## src/rtl/calc_pkg.sv

```systemverilog
// calc_pkg: shared state codes, ALU op encodings and register addresses
package calc_pkg;
    typedef enum logic [3:0] {
        S0_IDLE   = 4'd0,
        S1_LOAD1  = 4'd1,
        S2_LOAD2  = 4'd2,
        S3_EXEC   = 4'd3,
        S4_STORE  = 4'd4,
        S5_OUTPUT = 4'd5,
        S6_DONE   = 4'd6
    } state_t;
    localparam logic [2:0] OP_ADD = 3'b000;
    localparam logic [2:0] OP_SUB = 3'b001;
    localparam logic [2:0] OP_AND = 3'b010;
    localparam logic [2:0] OP_OR  = 3'b011;
    localparam logic [2:0] OP_XOR = 3'b100;
    localparam logic [2:0] OP_NOT = 3'b101;
    localparam logic [2:0] OP_SHL = 3'b110;
    localparam logic [2:0] OP_SHR = 3'b111;
    localparam logic [1:0] RA_R1 = 2'd1;
    localparam logic [1:0] RA_R2 = 2'd2;
    localparam logic [1:0] RA_R3 = 2'd3;
endpackage

```

## src/rtl/reg_file_4x4.sv

```systemverilog
// reg_file_4x4: 4 x W registers, one sync write port, two async read ports gated to 0 when disabled
module reg_file_4x4 #(
    parameter int W = 4
) (
    input  logic         clk,
    input  logic         rst,
    input  logic         i_we,
    input  logic [1:0]   i_wa,
    input  logic [W-1:0] i_wd,
    input  logic         i_rea,
    input  logic [1:0]   i_ra,
    input  logic         i_reb,
    input  logic [1:0]   i_rb,
    output logic [W-1:0] o_rda,
    output logic [W-1:0] o_rdb
);
    logic [W-1:0] r_mem [4];

    // storage array, cleared by the active-low async reset
    always_ff @(posedge clk or negedge rst) begin
        if (!rst) r_mem <= '{default: '0};
        else if (i_we) r_mem[i_wa] <= i_wd;
    end

    assign o_rda = i_rea ? r_mem[i_ra] : '0;
    assign o_rdb = i_reb ? r_mem[i_rb] : '0;
endmodule

```

## src/rtl/calc_ctrl_dp.sv

```systemverilog
// calc_ctrl_dp: sequenced load/execute/store calculator with a 7-state controller and small ALU
module calc_ctrl_dp
    import calc_pkg::*;
#(
    parameter int W = 4
) (
    input  logic         clk,
    input  logic         rst,
    input  logic         Go,
    input  logic [2:0]   Op,
    input  logic [W-1:0] in1,
    input  logic [W-1:0] in2,
    output logic [3:0]   CS,
    output logic         Done,
    output logic [W-1:0] Out
);
    state_t       r_state, w_next;
    logic         r_go_q, r_armed, w_go_evt;
    logic [2:0]   r_op_q;
    logic [W-1:0] r_alu_q, r_out, w_alu, w_rda, w_rdb, w_wd;
    logic         w_we, w_rea, w_reb;
    logic [1:0]   w_wa, w_ra, w_rb;

    // r_armed stays low until Go is seen low, so a Go held across reset release cannot start an op
    assign w_go_evt = Go & ~r_go_q & r_armed;

    // Go history and arming for rising-edge detection
    always_ff @(posedge clk or negedge rst) begin
        if (!rst) begin
            r_go_q  <= 1'b0;
            r_armed <= 1'b0;
        end else begin
            r_go_q  <= Go;
            r_armed <= r_armed | ~Go;
        end
    end

    // state register
    always_ff @(posedge clk or negedge rst) begin
        if (!rst) r_state <= S0_IDLE;
        else r_state <= w_next;
    end

    // next state and register-file port controls
    always_comb begin
        w_next = S0_IDLE;
        w_we   = 1'b0;
        w_wa   = RA_R1;
        w_wd   = r_alu_q;
        w_rea  = 1'b0;
        w_ra   = RA_R1;
        w_reb  = 1'b0;
        w_rb   = RA_R2;
        case (r_state)
            S0_IDLE:   w_next = w_go_evt ? S1_LOAD1 : S0_IDLE;
            S1_LOAD1:  begin w_next = S2_LOAD2;  w_we = 1'b1; w_wa = RA_R1; w_wd = in1; end
            S2_LOAD2:  begin w_next = S3_EXEC;   w_we = 1'b1; w_wa = RA_R2; w_wd = in2; end
            S3_EXEC:   begin w_next = S4_STORE;  w_rea = 1'b1; w_reb = 1'b1; end
            S4_STORE:  begin w_next = S5_OUTPUT; w_we = 1'b1; w_wa = RA_R3; end
            S5_OUTPUT: begin w_next = S6_DONE;   w_rea = 1'b1; w_ra = RA_R3; end
            S6_DONE:   w_next = w_go_evt ? S1_LOAD1 : S6_DONE;
            default:   w_next = S0_IDLE;
        endcase
    end

    // ALU on read ports A/B, all results wrap to W bits
    always_comb begin
        w_alu = '0;
        case (r_op_q)
            OP_ADD: w_alu = w_rda + w_rdb;
            OP_SUB: w_alu = w_rda - w_rdb;
            OP_AND: w_alu = w_rda & w_rdb;
            OP_OR:  w_alu = w_rda | w_rdb;
            OP_XOR: w_alu = w_rda ^ w_rdb;
            OP_NOT: w_alu = ~w_rda;
            OP_SHL: w_alu = w_rda << 1;
            OP_SHR: w_alu = w_rda >> 1;
            default: w_alu = '0;
        endcase
    end

    // op capture, ALU result and output registers, each loaded only in its own state
    always_ff @(posedge clk or negedge rst) begin
        if (!rst) begin
            r_op_q  <= '0;
            r_alu_q <= '0;
            r_out   <= '0;
        end else begin
            if (r_state == S1_LOAD1) r_op_q <= Op;
            if (r_state == S3_EXEC) r_alu_q <= w_alu;
            if (r_state == S5_OUTPUT) r_out <= w_rda;
        end
    end

    reg_file_4x4 #(.W(W)) u_rf (
        .clk   (clk),
        .rst   (rst),
        .i_we  (w_we),
        .i_wa  (w_wa),
        .i_wd  (w_wd),
        .i_rea (w_rea),
        .i_ra  (w_ra),
        .i_reb (w_reb),
        .i_rb  (w_rb),
        .o_rda (w_rda),
        .o_rdb (w_rdb)
    );

    assign CS   = r_state;
    assign Done = (r_state == S6_DONE);
    assign Out  = r_out;
endmodule

```

## config.mk

```make
export PLATFORM = ihp-sg13g2
export DESIGN_NAME = calc_ctrl_dp
export DESIGN_NICKNAME = d
export VERILOG_FILES = /design/src/rtl/calc_pkg.sv /design/src/rtl/reg_file_4x4.sv /design/src/rtl/calc_ctrl_dp.sv
export SDC_FILE = /design/constraint.sdc
export NUM_CORES = 1
export LEC_CHECK = 0
export BUFFER_PORTS_ARGS = -buffer_cell sg13g2_buf_2
export CAP_MARGIN = 10
export CORE_ASPECT_RATIO = 1.75
export CORE_MARGIN = 25
export CORE_UTILIZATION = 35
export DETAILED_ROUTE_END_ITERATION = 8
export MAX_ROUTING_LAYER = Metal4
export PLACE_DENSITY = 0.6
export SKIP_CTS_REPAIR_TIMING = 1
export SKIP_LAST_GASP = 1
export SYNTH_ARGS = -nofsm -noshare
export SYNTH_HDL_FRONTEND = slang
export SYNTH_SLANG_ARGS = --single-unit
```

## constraint.sdc

```tcl
create_clock -name clk -period 1.45 [get_ports clk]
set_input_delay 0.29 -clock clk [delete_from_list [all_inputs] [get_ports clk]]
set_output_delay 0.29 -clock clk [all_outputs]
set_load 0.01 [all_outputs]
```

# [After elaboration in Yosys (flattened, before gate mapping)]
# Index checks and enable logic that the tools add are counted.
[word_totals] regBits=33 input_bits=14
[classes] n_addsub=2 order_cmp=3 eq_ne=13 mux=18 bitwise_logic=11 n_reduce_logical=5
[ops] cell="case mux 4 bit (8 select lines)" count=1
[ops] cell="case mux 3 bit (7 select lines)" count=1
[ops] cell="2-to-1 mux 4 bit" count=5
[ops] cell="bitwise mux 16 bit" count=1
[ops] cell="== test 3 bit, second input constant" count=4
[ops] cell="== test 4 x 3 -> 1 bit, second input constant" count=3
[ops] cell="binary-select mux 4 bit (select 2 bit)" count=1
[ops] cell="demux 4 bit (select 2 bit)" count=1
[ops] cell="== test 4 x 2 -> 1 bit, second input constant" count=2
[ops] cell="case mux 4 bit (2 select lines)" count=1
[ops] cell="== test 3 x 2 -> 1 bit, second input constant" count=2
[ops] cell=">= comparator 3 bit, second input constant" count=2
[ops] cell="NOT 2 -> 3 bit" count=2
[ops] cell="adder 4 bit" count=1
[ops] cell="AND 4 bit" count=1
[ops] cell="== test 4 x 1 -> 1 bit, second input constant" count=1
[ops] cell="logical NOT 4 bit" count=1
[ops] cell="2-to-1 mux 1 bit" count=4
[ops] cell="NOT 4 bit" count=1
[ops] cell="OR 4 bit" count=1
[ops] cell="case mux 2 bit (2 select lines)" count=1
[ops] cell="subtractor 4 bit" count=1
[ops] cell="bitwise XOR 4 bit" count=1
[ops] cell="== test 3 x 1 -> 1 bit, second input constant" count=1
[ops] cell="other kinds (10)" count=12

# [Logic depth before layout (Yosys ltp)]
[depth] depth_word=9 ltp_mapped=8 ltp_nobuf=7

# [Modules after synthesis]
# A second synthesis with hierarchy kept.
[hier_totals] cells_unflattened=220 hier_area_um2=3760.9
[by_module_without_submodules] mod="calc_ctrl_dp" instances=1 cells_each=164 area_per_inst_um2=2206.0 seq_area_each_um2=783.8
[by_module_without_submodules] mod="reg_file_4x4" instances=1 cells_each=56 area_per_inst_um2=1554.9 seq_area_each_um2=783.8

# [Worst setup path after synthesis]
# Ideal clock, no wire load.
[synth_timing] kind="register -> register" startpoint="register r_state[2], in the netlist CS[2]" endpoint="register r_alu_q[2]" setup_time_ns=0.124 t_arrival_ns=1.232 path_slack_ns=0.093 stages_incl_launch_ff=9 n_path_buf=1 cell_sequence="dfrbpq_1 > buf_1 > nand3b_1 > a21oi_1 > mux2_1 > a22oi_1 > nand3_1 > a22oi_1 > o21ai_1"
[synth_via] elab_chain_cells=9
[synth_lines] element="start: declaration" line="calc_ctrl_dp.sv:17" text="state_t r_state, w_next;"
[synth_lines] element="start signal: assignment" line="calc_ctrl_dp.sv:41" text="else r_state <= w_next;"
[synth_lines] element="== test 4 x 3 -> 1 bit" line="calc_ctrl_dp.sv:54" text="case (r_state)"
[synth_lines] element="2-to-1 mux 2 bit" line="calc_ctrl_dp.sv:54"
[synth_lines] element="NOT 2 -> 3 bit (not written as such)" line="reg_file_4x4.sv:25" text="assign o_rda = i_rea ? r_mem[i_ra] : '0;"
[synth_lines] element="binary-select mux 4 bit (select 2 bit)" line="reg_file_4x4.sv:25"
[synth_lines] element="2-to-1 mux 4 bit (not written as such) (2 in series)" line="reg_file_4x4.sv:25"
[synth_lines] element="2-to-1 mux 4 bit" line="reg_file_4x4.sv:25"
[synth_lines] element="subtractor 4 bit (tied with other cells)" line="calc_ctrl_dp.sv:71" text="OP_SUB: w_alu = w_rda - w_rdb;"
[synth_lines] element="case mux 4 bit (8 select lines)" line="calc_ctrl_dp.sv:69" text="case (r_op_q)"
[synth_lines] element="end signal: assignment" line="calc_ctrl_dp.sv:90" text="if (r_state == S3_EXEC) r_alu_q <= w_alu;"
[synth_lines] element="end: declaration" line="calc_ctrl_dp.sv:20" text="logic [W-1:0] r_alu_q, r_out, w_alu, w_rda, w_rdb, w_wd;"
# Several ways; a longest one is shown, not always the timed one. The select of a mux whose other input is x is not followed.
# A chain may end at the register's enable or synchronous reset.

# [Worst setup path after layout]
[layout_timing] startpoint="register r_state[1], in the netlist CS[1]" endpoint="register r_alu_q[3]"
# The elaborated chain is that of the path after synthesis.

==> flow_results.org <==
** Status
- Outcome :: finished with violations
- Violations in the final reports :: negative setup slack

** Pwr
- In this run the power density over the cells is between 900 and 1000 nW/µm².
- Static Leak :: ~0.34 µW
- IR analysis of the VDD net gives a maximum drop of 7.233 mV.

** Global route
- Global routing used 6.432% of the available tracks across all layers.
- Entering global routing, the biggest net connects 9 pins.
- Metal2 usage in global routing :: 13.81%
- Number of global-route vias before repair :: 1661
- In the global route stage, Metal4 resource usage came out at 0%.
- The first global-routing pass estimated 11.15 mm of wire.
- For this run, global-route usage on Metal3 was measured as 5.728%.
- Most Crowded Layer GR :: Metal2
- The number of antenna violations at the first check in global routing came to 0.
- After global routing the overflow that remains totals 0.

** CTS
- The clock passes through at most 2 buffers.
- Clock-pin slew was measured on the worst setup and hold paths at 60 ps.
- Clock insertion delay at the later pin of the skew report :: approximately 200 ps
- Root buffer selected by CTS :: buf_4
- Clock tree synthesis inserted a total of 5 buffers.
- Clk sink count :: 28
- TritonCTS built the clock tree.
- Number of H-tree levels :: 2

** Layout
- Post-layout instance count excluding filler cells :: 266
- Antenna fix cells :: 0
- The top cell types in the final layout, fill and taps aside, are buf_1, o21ai_1, dfrbpq_1, buf_2, nand2_1.
- After the last flow step, the layout net total stands at 282.
- Final design utilization :: between 40% and 50%
- Leaving out fill and tap cells, the most frequent cell in the layout is buf_1.
- Share of cells above drive strength 1 :: 13.16%
- Compared with the post-synthesis result, the final layout area differs by 15.22%.

** Routing
- Post-detailed-route via-to-cell ratio :: 6.259
- Total wire length :: 6.871 mm
- After detailed routing, the average wire length per cell comes to 25.83 µm.
- After detailed routing, the number of remaining DRC violations is 0.
- In this run the remaining antenna-violating nets after routing total 0.
- Count of vias placed by the detailed router :: 1665
- The first detailed-routing pass ran for 4 iterations.
- Violation count after the first detailed-route iteration :: 81

** Yosys
- The number of nets handed over by synthesis was 223.
- #FFs+latches synth :: 28
- Synthesis handed over a netlist of 209 instances.
- Mux share of post-synthesis cell area :: 9.583%
- Syn avg cell area :: roughly 15 µm²
- Sequential elements use between 40% and 50% of the synthesized area.
- In this run, distinct cell masters in the synthesized netlist total 27.
- Summing the areas of all xor and xnor instances in the mapped netlist gives 3.157% of the synthesized area.
- For this run, the number of Yosys warnings is 1.
- The synthesized netlist devotes 18.88% of its cell area to compound gates.
- Summing every instance area after synthesis gives 3219 µm².
- Share of synthesized cell area in and, or, nand and nor gates :: between 20 and 25%
- Dominant combinational cell family by area after synthesis :: simple AND/OR/NAND/NOR gates

** Setup path
- Data on the critical path is required at its endpoint by 1540 ps.
- The setup path with the least slack is of type reg -> reg.
- Critical Path Sink Type :: flop
- Worst Path Arrival :: 1550 ps
- Reg-to-reg slack, setup :: -20 ps
- Depth of the worst register-to-register path :: 9
- STA classifies the critical path startpoint as a flop.
- Reg-to-reg critical path endpoint :: r_alu_q[3]
- Largest fanout of any net on the critical path :: 7
- Tracing the worst setup path back leads to its startpoint at CS[1].
- Startpoint of the worst register-to-register path :: CS[1]
- CP max stage cell :: dfrbpq_2
- Highest cell delay on the worst timing path :: 230 ps
- Most repeated library cell on the critical path :: a221oi_1
- CP Cell Sequence :: buf_2 -> nand3b_1 -> buf_1 -> a21oi_2 -> a221oi_1 -> o21ai_1 -> a221oi_1 -> xnor2_1 -> a21o_1

** Timing
- After layout, the worst setup slack is -17.12 ps.
- Subtracting the final worst setup slack from the clock period gives 1467 ps.
- Number of endpoints with negative hold slack in the final report :: 0
- In this run the tightest slew margin relative to its limit is about nine tenths.
- For the pin with the worst max-slew slack, the measured transition is 277.7 ps.
- Setup skew after layout :: 8.255 ps
- The number of max-fanout violations in the final report is 0.
- Dividing the final minimum period by the clock period gives 101.2%.
- Setup repair after global routing could not meet its margin everywhere.
- Setup violations remaining at the end of the flow were counted as 1.
- Final total negative setup slack :: -17.12 ps
- The final count of pins violating max slew came to 0.
- Hold_ws :: 193.1 ps
- Timing would allow up to 0.6816 GHz.

** Placed design
- At the end of routability-driven placement, the weighted congestion stood at 0.5587.
- Number of I/O port buffers :: 21
- The HPWL after detailed placement is 5.518 mm.
- Placed Cells incl. Taps :: 258

** Min path
- For hold timing, the worst endpoint is r_go_q.
- The startpoint identified for the worst hold timing path is Go.
- Hold Path Stages :: 1
- Min-Delay Path Class :: in -> reg

** Die
- The floorplan has 33 rows.
- For this configuration, the core starts out at a cell density of 35.84%.
- The floorplan step set the die height to around 180 µm.
- DIE WIDTH :: 122.5 µm
- Boundary Pins :: 23
- TAP cells :: 0
- Core Area :: 8981 µm²
- The die covers 21660 µm².

** Run
- Max-capacitance violation count :: 0
## synth_stat cells
cell / n / area (µm²)
nand4_1: 1 / 10.89
dfrbpq_1: 28 / 1372
a21o_1: 5 / 63.50
nand3_1: 7 / 63.50
or2_1: 2 / 18.14
buf_8: 1 / 23.59
nor4_1: 1 / 10.89
nand3b_1: 11 / 139.7
nand2b_1: 2 / 18.14
a21oi_1: 16 / 145.2
nand2_2: 1 / 10.89
nand2_1: 18 / 130.6
xnor2_1: 7 / 101.6
mux2_1: 17 / 308.4
nor2b_1: 1 / 9.072
o21ai_1: 28 / 254.0
inv_1: 11 / 59.88
a22oi_1: 4 / 43.39
buf_1: 8 / 58.06
and2_1: 1 / 9.072
tielo: 1 / 7.258
buf_2: 3 / 27.22
and3_1: 1 / 12.70
a221oi_1: 7 / 101.6
or4_1: 1 / 14.52
nor2_1: 17 / 123.4
nor3_1: 9 / 81.65
## per-layer routing
metal   wire, µm  vias to the layer above  part of all wire [%]
Metal1         -                      881                     -
Metal2      4166                      745                    61
Metal3      2532                       39                    37
Metal4       173                        0                   2.5
Metal5         0                        -                     0
## state kept, by name (all words and copies together) (netlist names)
name        flops
r_alu_q         4
u_rf.r_mem     12
Out             4
CS              3
r_go_q          1
r_armed         1
r_op_q          3
## how the worst max path moves through the flow
stage,depth (start not counted),endpoint,slack (ps)
floorplan,8,r_alu_q[2],90
global route,9,r_alu_q[3],-100
global placement,9,r_alu_q[2],-0.7
finish,9,r_alu_q[3],-20
CTS,9,r_alu_q[2],-60
detailed placement,9,r_alu_q[2],-40
## stage by stage
step | worst slack [ps] | cell area (µm²) | total power (µW)
finish | -17.12 | 3709 | 3676
global route | -95.33 | 3709 | 3952
CTS | -64.72 | 3669 | 3662
detailed placement | -35.66 | 3596 | 3362
global placement | -0.6983 | 3596 | 3352
floorplan | 93.09 | 3219 | 2858
## power breakdown
part / total [µW] / switching (µW) / internal (µW)
combinational: 1670 / 911 / 757
sequential: 1720 / 195 / 1520
clock: 291 / 163 / 128
total: 3680 / 1270 / 2410
## cells by family (layout without fill, tap and decap cells)
group,Yosys count,in the layout
flip-flops,28,28
buffers and inverters,23,80
AND/OR/NAND/NOR,73,73
multiplexers,17,17
AO/OA/AOI/OAI,60,60
XOR/XNOR,7,7
other,1,1
## cell type report
class                   count  area, µm²
fillers                   587       5273
multi-input cells         157       1677
flip-flops and latches     28       1375
repair buffers             64      517.1
clock buffers               5      72.58
inverters                  11      59.88
tie cells                   1      7.258
## critical path, delay by kind of cell, from the launching register on
kind                      cells  cell delay [ps]
AOI/OAI and AO/OA             5              700
xor gates and xnor gates      1              140
buffers and inverters         2              200
DFF                           1              230
and+or+nand+nor               1               90
(Power assumes the default switching activity.)
